===== src/rtl/fft_scale_pkg.sv =====
// Shared constants and FSM state type for the FFT inter-stage scaling sequencer.
package fft_scale_pkg;

  localparam int unsigned FP_EXP_MSB = 30;
  localparam int unsigned FP_EXP_LSB = 23;
  localparam logic [7:0]  FP_EXP_MAX = 8'hFF;

  typedef enum logic [1:0] {
    IDLE,
    STREAM,
    DRAIN
  } state_t;

endpackage


===== src/rtl/fft_scale_sequencer_if.sv =====
// Config, input-sample and output-sample channels of the scaling sequencer (valid/ready).
interface fft_scale_sequencer_if #(
  parameter int unsigned LEN_W   = 10,
  parameter int unsigned SHIFT_W = 5
);

  logic               cfg_valid;
  logic               cfg_ready;
  logic [SHIFT_W-1:0] cfg_shift;
  logic [LEN_W-1:0]   cfg_len;

  logic               in_valid;
  logic               in_ready;
  logic [31:0]        in_re;
  logic [31:0]        in_img;

  logic               out_valid;
  logic               out_ready;
  logic [31:0]        out_re;
  logic [31:0]        out_img;
  logic               out_last;

  modport master (
    output cfg_valid, cfg_shift, cfg_len, in_valid, in_re, in_img, out_ready,
    input  cfg_ready, in_ready, out_valid, out_re, out_img, out_last
  );

  modport slave (
    input  cfg_valid, cfg_shift, cfg_len, in_valid, in_re, in_img, out_ready,
    output cfg_ready, in_ready, out_valid, out_re, out_img, out_last
  );

endinterface


===== src/rtl/fp_pow2_scale.sv =====
// Combinational divide of one IEEE-754 single by 2^k via exponent subtraction.
module fp_pow2_scale
  import fft_scale_pkg::*;
#(
  parameter int unsigned SHIFT_W = 5
) (
  input  logic [31:0]        din,
  input  logic [SHIFT_W-1:0] k,
  output logic [31:0]        dout,
  output logic               uflow
);

  logic [7:0]         exp_in;
  logic [SHIFT_W+7:0] exp_wide;
  logic [SHIFT_W+7:0] k_wide;

  always_comb begin
    exp_in   = din[FP_EXP_MSB:FP_EXP_LSB];
    exp_wide = {{SHIFT_W{1'b0}}, exp_in};
    k_wide   = {8'b0, k};
    dout     = din;
    uflow    = 1'b0;
    // Zero/denormal is flushed before the k==0 bypass, so denormals never pass through.
    if (exp_in == '0) begin
      dout = {din[31], 31'b0};
    end else if (exp_in == FP_EXP_MAX || k == '0) begin
      dout = din;
    end else if (exp_wide <= k_wide) begin
      dout  = {din[31], 31'b0};
      uflow = 1'b1;
    end else begin
      dout[FP_EXP_MSB:FP_EXP_LSB] = exp_in - k_wide[7:0];
    end
  end

endmodule


===== src/rtl/fft_scale_sequencer.sv =====
// Frame sequencer: one config (k, L) per frame, then L complex samples scaled by 2^-k.
// Optional SCALE_UFLOW_CNT_EN adds a saturating count of underflow-flushed components.
module fft_scale_sequencer
  import fft_scale_pkg::*;
#(
  parameter int unsigned LEN_W   = 10,
  parameter int unsigned SHIFT_W = 5
) (
  input  logic                 clk,
  input  logic                 rst,
  fft_scale_sequencer_if.slave bus,
  output logic                 busy
`ifdef SCALE_UFLOW_CNT_EN
  ,
  output logic [15:0]          uflow_cnt
`endif
);

  localparam logic [LEN_W-1:0] LEN_ONE = LEN_W'(1);

  state_t             state_q, state_d;
  logic [LEN_W-1:0]   count_q, count_d;
  logic [LEN_W-1:0]   len_q, len_d;
  logic [SHIFT_W-1:0] shift_q, shift_d;
  logic               out_valid_q, out_valid_d;
  logic               out_last_q, out_last_d;
  logic [31:0]        out_re_q, out_re_d;
  logic [31:0]        out_img_q, out_img_d;

  logic [31:0] sc_re, sc_img;
  logic        uf_re, uf_img;
  logic        in_hs, out_hs, last_in;

  fp_pow2_scale #(.SHIFT_W(SHIFT_W)) u_scale_re (
    .din(bus.in_re), .k(shift_q), .dout(sc_re), .uflow(uf_re)
  );

  fp_pow2_scale #(.SHIFT_W(SHIFT_W)) u_scale_img (
    .din(bus.in_img), .k(shift_q), .dout(sc_img), .uflow(uf_img)
  );

  assign bus.cfg_ready = (state_q == IDLE);
  assign bus.in_ready  = (state_q == STREAM) && (!out_valid_q || bus.out_ready);
  assign in_hs         = bus.in_valid && bus.in_ready;
  assign out_hs        = out_valid_q && bus.out_ready;
  assign last_in       = (count_q == len_q - LEN_ONE);

  assign bus.out_valid = out_valid_q;
  assign bus.out_last  = out_last_q;
  assign bus.out_re    = out_re_q;
  assign bus.out_img   = out_img_q;
  assign busy          = (state_q != IDLE);

  always_comb begin
    state_d     = state_q;
    count_d     = count_q;
    len_d       = len_q;
    shift_d     = shift_q;
    out_valid_d = out_valid_q && !bus.out_ready;
    out_last_d  = out_last_q;
    out_re_d    = out_re_q;
    out_img_d   = out_img_q;

    if (in_hs) begin
      out_valid_d = 1'b1;
      out_re_d    = sc_re;
      out_img_d   = sc_img;
      out_last_d  = last_in;
    end

    unique case (state_q)
      IDLE: begin
        if (bus.cfg_valid) begin
          shift_d = bus.cfg_shift;
          len_d   = (bus.cfg_len == '0) ? LEN_ONE : bus.cfg_len;
          count_d = '0;
          state_d = STREAM;
        end
      end
      STREAM: begin
        if (in_hs) begin
          if (last_in) begin
            count_d = '0;
            state_d = DRAIN;
          end else begin
            count_d = count_q + LEN_ONE;
          end
        end
      end
      // The output register holds the frame's final sample here.
      DRAIN: begin
        if (out_hs) state_d = IDLE;
      end
      default: state_d = IDLE;
    endcase
  end

  always_ff @(posedge clk) begin
    if (rst) begin
      state_q     <= IDLE;
      count_q     <= '0;
      len_q       <= '0;
      shift_q     <= '0;
      out_valid_q <= 1'b0;
      out_last_q  <= 1'b0;
      out_re_q    <= '0;
      out_img_q   <= '0;
    end else begin
      state_q     <= state_d;
      count_q     <= count_d;
      len_q       <= len_d;
      shift_q     <= shift_d;
      out_valid_q <= out_valid_d;
      out_last_q  <= out_last_d;
      out_re_q    <= out_re_d;
      out_img_q   <= out_img_d;
    end
  end

`ifdef SCALE_UFLOW_CNT_EN
  logic [1:0]  uf_q, uf_d;
  logic [15:0] uflow_cnt_q, uflow_cnt_d;
  logic [16:0] uflow_sum;

  // Flags travel with the registered sample and are counted when it is handed off.
  always_comb begin
    uf_d        = uf_q;
    uflow_cnt_d = uflow_cnt_q;
    uflow_sum   = {1'b0, uflow_cnt_q} + 17'(uf_q[0]) + 17'(uf_q[1]);
    if (in_hs) uf_d = {uf_img, uf_re};
    if (out_hs) uflow_cnt_d = uflow_sum[16] ? '1 : uflow_sum[15:0];
  end

  always_ff @(posedge clk) begin
    if (rst) begin
      uf_q        <= '0;
      uflow_cnt_q <= '0;
    end else begin
      uf_q        <= uf_d;
      uflow_cnt_q <= uflow_cnt_d;
    end
  end

  assign uflow_cnt = uflow_cnt_q;
`else
  logic unused_uflow;
  assign unused_uflow = uf_re ^ uf_img;
`endif

endmodule


===== src/flat_wrapper.sv =====
// flat-port wrapper written by rule: the top's interface ports become plain ports
module fft_scale_sequencer_flat import fft_scale_pkg::*;
#(
  parameter int unsigned LEN_W   = 10,
  parameter int unsigned SHIFT_W = 5
)
  (clk, rst, busy, bus_cfg_valid, bus_cfg_shift, bus_cfg_len, bus_in_valid, bus_in_re, bus_in_img, bus_out_ready, bus_cfg_ready, bus_in_ready, bus_out_valid, bus_out_re, bus_out_img, bus_out_last);
  fft_scale_sequencer_if #(.LEN_W(LEN_W), .SHIFT_W(SHIFT_W)) bus_i ();
  input  logic clk;
  input  logic rst;
  output logic busy;
  input wire logic [$bits(bus_i.cfg_valid)-1:0] bus_cfg_valid;
  input wire logic [$bits(bus_i.cfg_shift)-1:0] bus_cfg_shift;
  input wire logic [$bits(bus_i.cfg_len)-1:0] bus_cfg_len;
  input wire logic [$bits(bus_i.in_valid)-1:0] bus_in_valid;
  input wire logic [$bits(bus_i.in_re)-1:0] bus_in_re;
  input wire logic [$bits(bus_i.in_img)-1:0] bus_in_img;
  input wire logic [$bits(bus_i.out_ready)-1:0] bus_out_ready;
  output wire logic [$bits(bus_i.cfg_ready)-1:0] bus_cfg_ready;
  output wire logic [$bits(bus_i.in_ready)-1:0] bus_in_ready;
  output wire logic [$bits(bus_i.out_valid)-1:0] bus_out_valid;
  output wire logic [$bits(bus_i.out_re)-1:0] bus_out_re;
  output wire logic [$bits(bus_i.out_img)-1:0] bus_out_img;
  output wire logic [$bits(bus_i.out_last)-1:0] bus_out_last;
  assign bus_i.cfg_valid = bus_cfg_valid;
  assign bus_i.cfg_shift = bus_cfg_shift;
  assign bus_i.cfg_len = bus_cfg_len;
  assign bus_i.in_valid = bus_in_valid;
  assign bus_i.in_re = bus_in_re;
  assign bus_i.in_img = bus_in_img;
  assign bus_i.out_ready = bus_out_ready;
  assign bus_cfg_ready = bus_i.cfg_ready;
  assign bus_in_ready = bus_i.in_ready;
  assign bus_out_valid = bus_i.out_valid;
  assign bus_out_re = bus_i.out_re;
  assign bus_out_img = bus_i.out_img;
  assign bus_out_last = bus_i.out_last;
  fft_scale_sequencer #(.LEN_W(LEN_W), .SHIFT_W(SHIFT_W)) u_core (.clk(clk), .rst(rst), .bus(bus_i), .busy(busy));
endmodule

===== config.mk =====
export PLATFORM = asap7
export DESIGN_NAME = fft_scale_sequencer_flat
export DESIGN_NICKNAME = d
export VERILOG_FILES = /design/src/rtl/fft_scale_pkg.sv /design/src/rtl/fft_scale_sequencer_if.sv /design/src/rtl/fp_pow2_scale.sv /design/src/rtl/fft_scale_sequencer.sv /design/src/flat_wrapper.sv
export SDC_FILE = /design/constraint.sdc
export NUM_CORES = 1
export LEC_CHECK = 0
export BUFFER_PORTS_ARGS = -buffer_cell BUFx2_ASAP7_75t_R
export CORE_UTILIZATION = 49
export CORNER = BC
export DETAILED_ROUTE_END_ITERATION = 12
export GPL_TIMING_DRIVEN = 0
export PLACE_DENSITY_LB_ADDON = 0.15
export SLEW_MARGIN = 20
export SYNTH_ARGS = -nofsm -noshare
export SYNTH_HDL_FRONTEND = slang
export SYNTH_SLANG_ARGS = --single-unit

===== constraint.sdc =====
# times in ps, capacitances in fF
create_clock -name clk -period 200 [get_ports clk]
set_input_delay 30 -clock clk [delete_from_list [all_inputs] [get_ports clk]]
set_output_delay 30 -clock clk [all_outputs]
set_load 1 [all_outputs]

==> results.toml, run 1 <==
[synth]
async_reset_ff_share_pct = 0
synth_seq_cells = 93
synthCells = 555
ys.flop_type = "DFFHQNx1"
syn-num-nets = 641
ys_types = 35
postSynthAreaPerCell_um2 = 0.131
yosys_warnings = 1
syn-cell-area_um2 = 72.8
ys_seq_area_share_pct = 37.3

[worst_setup_path]
crit_family = "compound AO/OA/AOI/OAI gates"
cpPeakStageDelay_ps = 42
r2r_start = "u_core.shift_q[2]"
crit_path_end_kind = "register"
crit_type = "register to register"
crit_start = "u_core.shift_q[2]"
path_cells = "BUFx3, AND5x2, AOI21x1, OA211x2, OAI22x1, BUFx3, AO22x1, AND2x2"
slowest_stage = "DFFHQNx1"
cp_common_cell = "BUFx3"
critPathBufInv = 2
crit_arrival_ps = 260
required_ps = 242
worstSetupStartpointType = "register"
crit_fanout = 8

[floorplan]
die_w_um = 14.2
start_util_pct = 50.4
ios = 153
die_area_um2 = 201
core_area_um2 = 144
num_rows = 44
dieHeight_um = 14.2

[drt]
dr.first_iter.drc_count = 131
wire_per_inst_um = 1.89
dr_wl_m3_um = 775
wl_m4_um = 176
dr.pass1.iters = 4
viasPerCell = 6.62
m2_length_um = 640
vias = 5845
drc = 0
ant_nets = 0
postRouteWirelength_mm = 1.67

[power]
power_frac_clock_pct = 18.4
leakage_nw = 63.1
switchingPower_uw = 674
p_per_area_nw_per_um2 = 23300
comb_power_share_pct = 42.4
p_int_mw = 1.56
pwr-share-seq_pct = 39.2
switching_share_pct = 30.2
peakVddDrop_mv = 7.55

[timing]
finalHoldViolCount = 0
final-setup-viol-count = 64
setup_ws_ps = -17.9
relSlewSlack_pct = 81.4
slew_viol_final = 0
rsz0062_at_grt = "yes"
fmax_mhz = 4590
tightest_slew_ps = 59.5
period_needed_ps = 218
final.setup.tns_ps = -833
post-route-period-util_pct = 109
worst_clock_skew_ps = 4.69
hold-worst-slack_ps = 2.56

[outcome]
violations = "negative setup slack"
status = "finished, violations left"

[place]
portBuffers = 150
gp_congestion = 0.555
dp_hpwl_mm = 1.25

[global_route]
grt_util_all_layers_pct = 10.1
grt-ovfl-total = 0
grt_pass1_vias = 5657
grt_max_degree = 15
grt_pass1_wl_mm = 2.58

[cts]
ctsHtreeMaxLevel = 3
cts_inserted_buffers = 9
clk_pin_slew_ps = 20
clk_path_buf_depth = 2
clock-sinks = 93
cts-root-buf = "BUFx4"
clk_latency_ps = 50
cts_tree = "built"

[layout]
area_delta_synth_final_pct = 31.6
layout_commonest_cell = "BUFx2"
antenna_cells = 0
nNetsFinal = 877
final_cell_mix = "BUFx2 (202), DFFHQNx1 (90), INVx1 (82)"
drive_gt1_share_pct = 59.5

[job]
max_cap_viol_count = 0

[min_path]
min_from = "bus_in_re[0]"
hold_path.class = "input pin to register"
logic make-up (layout without fill, tap and decap cells):
logic type / after synthesis / count (layout) / synth area share [%]
buffers and inverters: 119 / 359 / 9.09
DFF: 93 / 93 / 37.3
adders and majority gates: 6 / 6 / 1.28
AOI/OAI and AO/OA: 142 / 142 / 24.1
xor gates and xnor gates: 37 / 37 / 8.15
and+or+nand+nor: 158 / 158 / 20.1
through the flow:
step                      util [%]  cell area [um2]  cells  worst slack [ps]  total power [mW]
final                         66.4             95.8    883             -17.9              2.23
after global routing          66.4             95.8    883             -23.2              2.30
after CTS                     64.6             93.3    856             -16.9              2.20
after detailed placement      60.0             86.6    793             -39.7              1.69
after global placement        60.0             86.6    793             -38.6              1.69
after floorplan                  -             73.1    555             -21.3              1.51
worst register-to-register path, delay by kind of cell, from the launching register on:
family / cells / stage delay (ps)
buf+inv: 2 / 41
flops: 1 / 42
compound gates: 4 / 79
simple gates: 2 / 48
path summary, 6_finish.rpt:
kind                           end  slack [ps]  cells after the start
max           u_core.bus.out_re[7]         -18                      8
min           u_core.bus.out_re[0]           3                      3
max reg2reg   u_core.bus.out_re[7]         -18                      8
min reg2reg  u_core.bus.out_re[28]          49                      3
power groups by stage:
stage	combinational, mW	clock [mW]	sequential [mW]
2_1_floorplan	0.603	0	0.905
3_3_place_gp	0.778	0	0.909
3_5_place_dp	0.784	0	0.910
4_1_cts	0.908	0.415	0.877
5_1_grt	0.989	0.435	0.880
6_report	0.947	0.410	0.876
synth_stat cells, types with 5 or more instances:
master	count	area, um2
AND2x2	60	5.25
OA211x2	21	2.45
DFFHQNx1	93	27.1
AO32x1	8	0.933
BUFx2	24	1.75
NOR2x1	11	0.962
AOI21x1	6	0.700
AND4x1	11	1.12
NAND2x1	23	2.01
AO21x1	9	0.787
XNOR2x2	17	2.73
OR2x2	8	0.700
OR4x1	5	0.510
INVx1	84	3.67
OA21x2	22	2.25
OAI21x1	9	1.05
AO22x1	56	7.35
OR3x1	18	1.57
BUFx3	6	0.525
XOR2x2	20	3.21
AND3x1	14	1.22
area by class of cell:
cell class / count / area [um2]
sequential: 93 / 27.2
buffer: 35 / 3.34
timing repair buffer: 225 / 17.4
clock inverter: 3 / 0.219
inverter: 84 / 3.72
clock buffer: 12 / 1.39
multi-input combinational: 343 / 40.0
tap: 88 / 2.57
fill: 757 / 48.5
state kept, by name (all words and copies together) (netlist names):
signal                flops
u_core.count_q           10
u_core.state_q            2
u_core.bus.out_valid      1
u_core.bus.out_img       32
u_core.bus.out_re        32
u_core.bus.out_last       1
u_core.len_q             10
u_core.shift_q            5
repair_timing:
| action | in CTS | in global routing |
|---|---|---|
| cloned | 4 | 0 |
| hold endpoints to repair | 15 | 15 |
| endpoints found under the setup margin | 71 | 75 |
| hold buffers | 15 | 15 |
| pin swaps | 18 | 19 |
| resized for setup | 48 | 12 |
| setup buffers | 30 | 12 |
layer usage:
layer	vias to the layer above	share of wire [%]	track usage (%)
M1	2349	-	-
M6	0	0	0
M2	3065	38	22.1
M7	-	0	0
M4	88	11	3.53
M5	0	4.8	3.72
M3	343	46	19.8
Power figures use the tool's default switching activity.
==> inputs of run 2 (changes only) <==
CORE_UTILIZATION = 50   (was 49)
SYNTH_HIERARCHICAL = 1   (was default)
SYNTH_MINIMUM_KEEP_SIZE = 0   (was default)
==> run 2 against run 1 <==
- the flow still finishes with violations (negative setup slack)
- critical path depth is 2 higher
- sequential cell count stayed put
- area after synthesis is 12% higher
==> results.toml, run 2 <==
[outcome]
status = "finished, violations left"
violations = "negative setup slack"

[floorplan]
die_w_um = 14.8
ios = 153
dieHeight_um = 14.8
core_area_um2 = 162
num_rows = 47
die_area_um2 = 218
start_util_pct = 50.4

[worst_setup_path]
slowest_stage = "DFFHQNx1"
crit_arrival_ps = 289
r2r_slack_ps = -41
crit_family = "compound AO/OA/AOI/OAI gates"
cp_common_cell = "OA211x2"
crit_path_end_kind = "register"
rr_worst_depth = 10
cpPeakStageDelay_ps = 40
crit_type = "register to register"
r2r_start = "u_core/shift_q[0]"
crit_fanout = 7
path_cells = "INVx2, BUFx3, XOR2x2, OR4x1, AO211x2, OA211x2, BUFx12f, AND3x1, AO21x2, OA211x2"
r2r-end = "u_core/bus.out_img[24]"
required_ps = 248
worstSetupStartpointType = "register"
critPathBufInv = 3

[power]
p_int_mw = 1.66
peakVddDrop_mv = 5.98
leakage_nw = 72.9
switchingPower_uw = 657
p_per_area_nw_per_um2 = 22700
comb_power_share_pct = 39.0
power_frac_clock_pct = 24.4
pwr-share-seq_pct = 36.6
switching_share_pct = 28.3

[drt]
postRouteWirelength_mm = 1.94
dr.pass1.iters = 6
ant_nets = 0
wire_per_inst_um = 2.00
vias = 6714
drc = 0
viasPerCell = 6.90
dr.first_iter.drc_count = 143

[timing]
tightest_slew_ps = 57.9
relSlewSlack_pct = 81.9
fmax_mhz = 4140
hold-worst-slack_ps = 5.56
final-setup-viol-count = 70
worst_clock_skew_ps = 3.47
finalHoldViolCount = 0
post-route-period-util_pct = 121
final.setup.tns_ps = -2124
slew_viol_final = 0
period_needed_ps = 241
rsz0062_at_grt = "yes"
setup_ws_ps = -41.5

[min_path]
hold_end = "u_core/state_q[1]"
min_from = "bus_out_ready"
hold_depth = 3
hold_path.class = "input pin to register"

[cts]
clock-sinks = 93
cts_inserted_buffers = 9
cts-root-buf = "BUFx4"
clk_path_buf_depth = 2
cts_tree = "built"
clk_pin_slew_ps = 21
clk_latency_ps = 49
ctsHtreeMaxLevel = 3

[synth]
yosys_warnings = 35
postSynthAreaPerCell_um2 = 0.122
syn-num-nets = 756
synthCells = 670
syn-cell-area_um2 = 81.6

[layout]
final_util_pct = 63.1
nNetsFinal = 961
antenna_cells = 0
stdcell_area_um2 = 102
num-fill-cells = 890
area_delta_synth_final_pct = 25.0
drive_gt1_share_pct = 62.2
layout_commonest_cell = "BUFx2"
final_cell_mix = "BUFx2 (199), INVx1 (106), OA211x2 (98)"

[global_route]
grt-ovfl-total = 0
grt_max_degree = 15
grt_pass1_vias = 6249
grt_pass1_wl_mm = 2.99
grt_util_all_layers_pct = 10.7

[place]
placed_cell_area_um2 = 95.2
portBuffers = 147
gp_congestion = 0.553
dp_hpwl_mm = 1.47
place_ws_ps = -52.0

[job]
max_cap_viol_count = 0
-- run 2: worst max-delay path by stage --
stage / depth (start not counted) / to / startpoint
after detailed placement: 11 / u_core/bus.out_re[21] / bus_in_re[23]
after global placement: 11 / u_core/bus.out_re[20] / bus_in_re[23]
after global routing: 10 / u_core/bus.out_re[24] / u_core/shift_q[0]
after CTS: 10 / u_core/bus.out_re[24] / u_core/shift_q[0]
after floorplan: 11 / u_core/bus.out_img[24] / u_core/shift_q[0]
final: 10 / u_core/bus.out_img[24] / u_core/shift_q[0]
-- run 2: power by group through the flow --
| stage | sequential (mW) | combinational (mW) | clock, mW |
|---|---|---|---|
| final | 0.848 | 0.904 | 0.565 |
| after global routing | 0.851 | 0.939 | 0.590 |
| after CTS | 0.848 | 0.876 | 0.570 |
| after detailed placement | 0.880 | 0.823 | 0 |
| after global placement | 0.879 | 0.813 | 0 |
| after floorplan | 0.876 | 0.657 | 0 |
-- run 2: worst register-to-register path, stage by stage (launching register included) --
cell,delay (ps)
DFFHQNx1,40
INVx2,14
BUFx3,17
XOR2x2,19
OR4x1,25
AO211x2,17
OA211x2,36
BUFx12f,18
AND3x1,13
AO21x2,18
OA211x2,22
-- run 2: through the flow --
| stage | std cells | total power, mW |
|---|---|---|
| finish | 973 | 2.32 |
| global route | 973 | 2.38 |
| CTS | 961 | 2.29 |
| detailed placement | 911 | 1.70 |
| global placement | 911 | 1.69 |
| floorplan | 670 | 1.53 |
-- run 2: final cells by class --
| class | count | area (um2) | share of cell area (%) |
|---|---|---|---|
| multi-input cells | 421 | 46.0 | 45.1 |
| flip-flops and latches | 93 | 27.2 | 26.6 |
| repair buffers | 195 | 14.8 | 14.6 |
| inverters | 112 | 5.03 | 4.93 |
| plain buffers | 42 | 3.76 | 3.69 |
| well taps | 94 | 2.74 | 2.69 |
| clock buffers | 15 | 2.45 | 2.40 |
| repair inverters | 1 | 0.0437 | 0.0429 |
-- run 2: metal layers --
metal	track usage (%)	up-vias	wire length, um
M1	-	2652	-
M2	24.9	3571	768
M3	20.5	414	893
M4	3.36	77	204
M5	3.71	0	77
M6	0	0	0
M7	0	-	0
-- run 2: repair_timing --
action	CTS	global route
endpoints found under the hold margin	17	1
setup endpoints to repair	77	79
pin swaps	18	15
cloned	1	1
gates resized for setup	13	4
setup buffers	21	10
hold buffers	16	1
==> inputs of run 3 (changes only) <==
CORE_UTILIZATION = 55   (was 50)
SKIP_LAST_GASP = 1   (was default)
clock period = 240 ps   (was 200 ps; I/O delays follow)
==> run 3 against run 2 <==
- the flow still finishes with violations (negative setup slack)
- hold slack got worse by 0.31 ps
- power down 22%
- sequential cell count did not move
- largest power group is now sequential cells
- sequential share of layout area increased by 0.92 points
- wire length down 5.8%
- largest cell class unchanged
- utilization up 5.1 points
==> results.toml, run 3 (synthesis results as in run 2) <==
[drt]
wire_per_inst_um = 1.96
dr.first_iter.drc_count = 202
dr.pass1.iters = 4
drc = 0
postRouteWirelength_mm = 1.83
viasPerCell = 6.87
vias = 6402
ant_nets = 0

[power]
p_total_mw = 1.81
p_per_area_nw_per_um2 = 18400
leakage_nw = 70.4
peakVddDrop_mv = 5.24

[cts]
ctsHtreeMaxLevel = 3
cts_inserted_buffers = 9
cts_tree = "built"
clk_path_buf_depth = 2
cts-root-buf = "BUFx4"
clock-sinks = 93
clk_pin_slew_ps = 21
clk_latency_ps = 49

[place]
place_inst = 905
gp_congestion = 0.582
portBuffers = 147
place_ws_ps = -18.3
dp_hpwl_mm = 1.43

[outcome]
status = "finished, violations left"
violations = "negative setup slack"

[worst_setup_path]
crit_path_end_kind = "register"
crit_family = "compound AO/OA/AOI/OAI gates"
worstSetupStartpointType = "register"
path_cells = "INVx2, BUFx3, XOR2x2, OR4x1, AO211x2, OA211x2, BUFx12f, AND3x1, AO21x2, OA211x2"
slowest_stage = "DFFHQNx1"
crit_arrival_ps = 290
critPathBufInv = 3
crit_type = "register to register"
required_ps = 288
cpPeakStageDelay_ps = 40
crit_fanout = 6
cp_common_cell = "OA211x2"

[timing]
rsz0062_at_grt = "yes"
finalHoldViolCount = 0
fmax_mhz = 4150
final.setup.tns_ps = -1.20
period_needed_ps = 241
slew_viol_final = 0
worst_clock_skew_ps = 2.95
post-route-period-util_pct = 101
tightest_slew_ps = 55.4
setup_ws_ps = -1.20
relSlewSlack_pct = 82.7
final-setup-viol-count = 1

[layout]
final_cell_mix = "BUFx2 (183), INVx1 (107), OA211x2 (98)"
antenna_cells = 0
layout_commonest_cell = "BUFx2"
fin_cells = 932
drive_gt1_share_pct = 60.2
nNetsFinal = 925
area_delta_synth_final_pct = 20.6

[floorplan]
ios = 153
die_area_um2 = 201
start_util_pct = 56.5
dieHeight_um = 14.2
die_w_um = 14.2
num_rows = 44
core_area_um2 = 144

[global_route]
grt_util_all_layers_pct = 11.1
grt_pass1_vias = 6139
grt_pass1_wl_mm = 2.87
grt_max_degree = 16
grt-ovfl-total = 0

[min_path]
hold_path.class = "input pin to register"

[job]
max_cap_viol_count = 0
==> run 3: cell count changes in the layout (fill, tap and decap cells not counted), sizes merged <==
cell | previous run | this run
BUF | 252 | 215
INV | 113 | 116
AOI21 | 6 | 5
==> run 3: metrics by stage <==
| step | area (um2) | utilization, % | hold WS (ps) |
|---|---|---|---|
| 2_1_floorplan | 81.6 | - | 32.7 |
| 3_3_place_gp | 94.9 | 65.7 | 42.2 |
| 3_5_place_dp | 94.9 | 65.7 | 42.5 |
| 4_1_cts | 97.6 | 67.6 | 0.956 |
| 5_1_grt | 98.4 | 68.2 | 2.90 |
| 6_report | 98.4 | 68.2 | 5.25 |
==> run 3: cell type report <==
cell class / instances / area, um2
fillers: 799 / 45.9
multi-input cells: 420 / 45.8
flip-flops and latches: 93 / 27.1
repair buffers: 159 / 12.0
inverters: 112 / 5.00
plain buffers: 43 / 3.82
well taps: 88 / 2.57
clock buffers: 13 / 1.69
clock inverters: 3 / 0.292
repair inverters: 1 / 0.0437
==> run 3: worst register-to-register path, delay by kind of cell (launching register included) <==
family | cells | stage delay, ps
buffers and inverters | 3 | 52
AOI/OAI and AO/OA | 4 | 93
xor gates and xnor gates | 1 | 19
DFF | 1 | 40
and+or+nand+nor | 2 | 38
==> run 3: final timing paths <==
check,startpoint,endpoint,slack [ps],depth (start not counted)
max,u_core/shift_q[0],u_core/bus.out_img[24],-1,10
min,bus_cfg_shift[2],u_core/shift_q[2],5,2
max reg2reg,u_core/shift_q[0],u_core/bus.out_img[24],-1,10
min reg2reg,u_core/bus.out_last,u_core/bus.out_last,43,1
==> run 3: timing repair <==
action	in CTS	in global routing
hold endpoints to repair	0	1
gates cloned	1	0
pin swaps	3	6
gates resized for setup	3	13
setup buffers	9	2
endpoints found under the setup margin	46	50
hold buffers	0	1
==> run 3: where the power goes <==
part	internal, mW	switching (mW)
Sequential	0.679	0.0300
Combinational	0.400	0.302
Clock	0.189	0.210
==> run 3: per-layer routing <==
layer,vias to the layer above,routed length (um),global-route usage (%)
M3,396,835,21.6
M4,75,207,3.63
M6,0,0,0
M2,3354,721,25.6
M7,-,0,0
M5,0,68,3.51
M1,2577,-,-
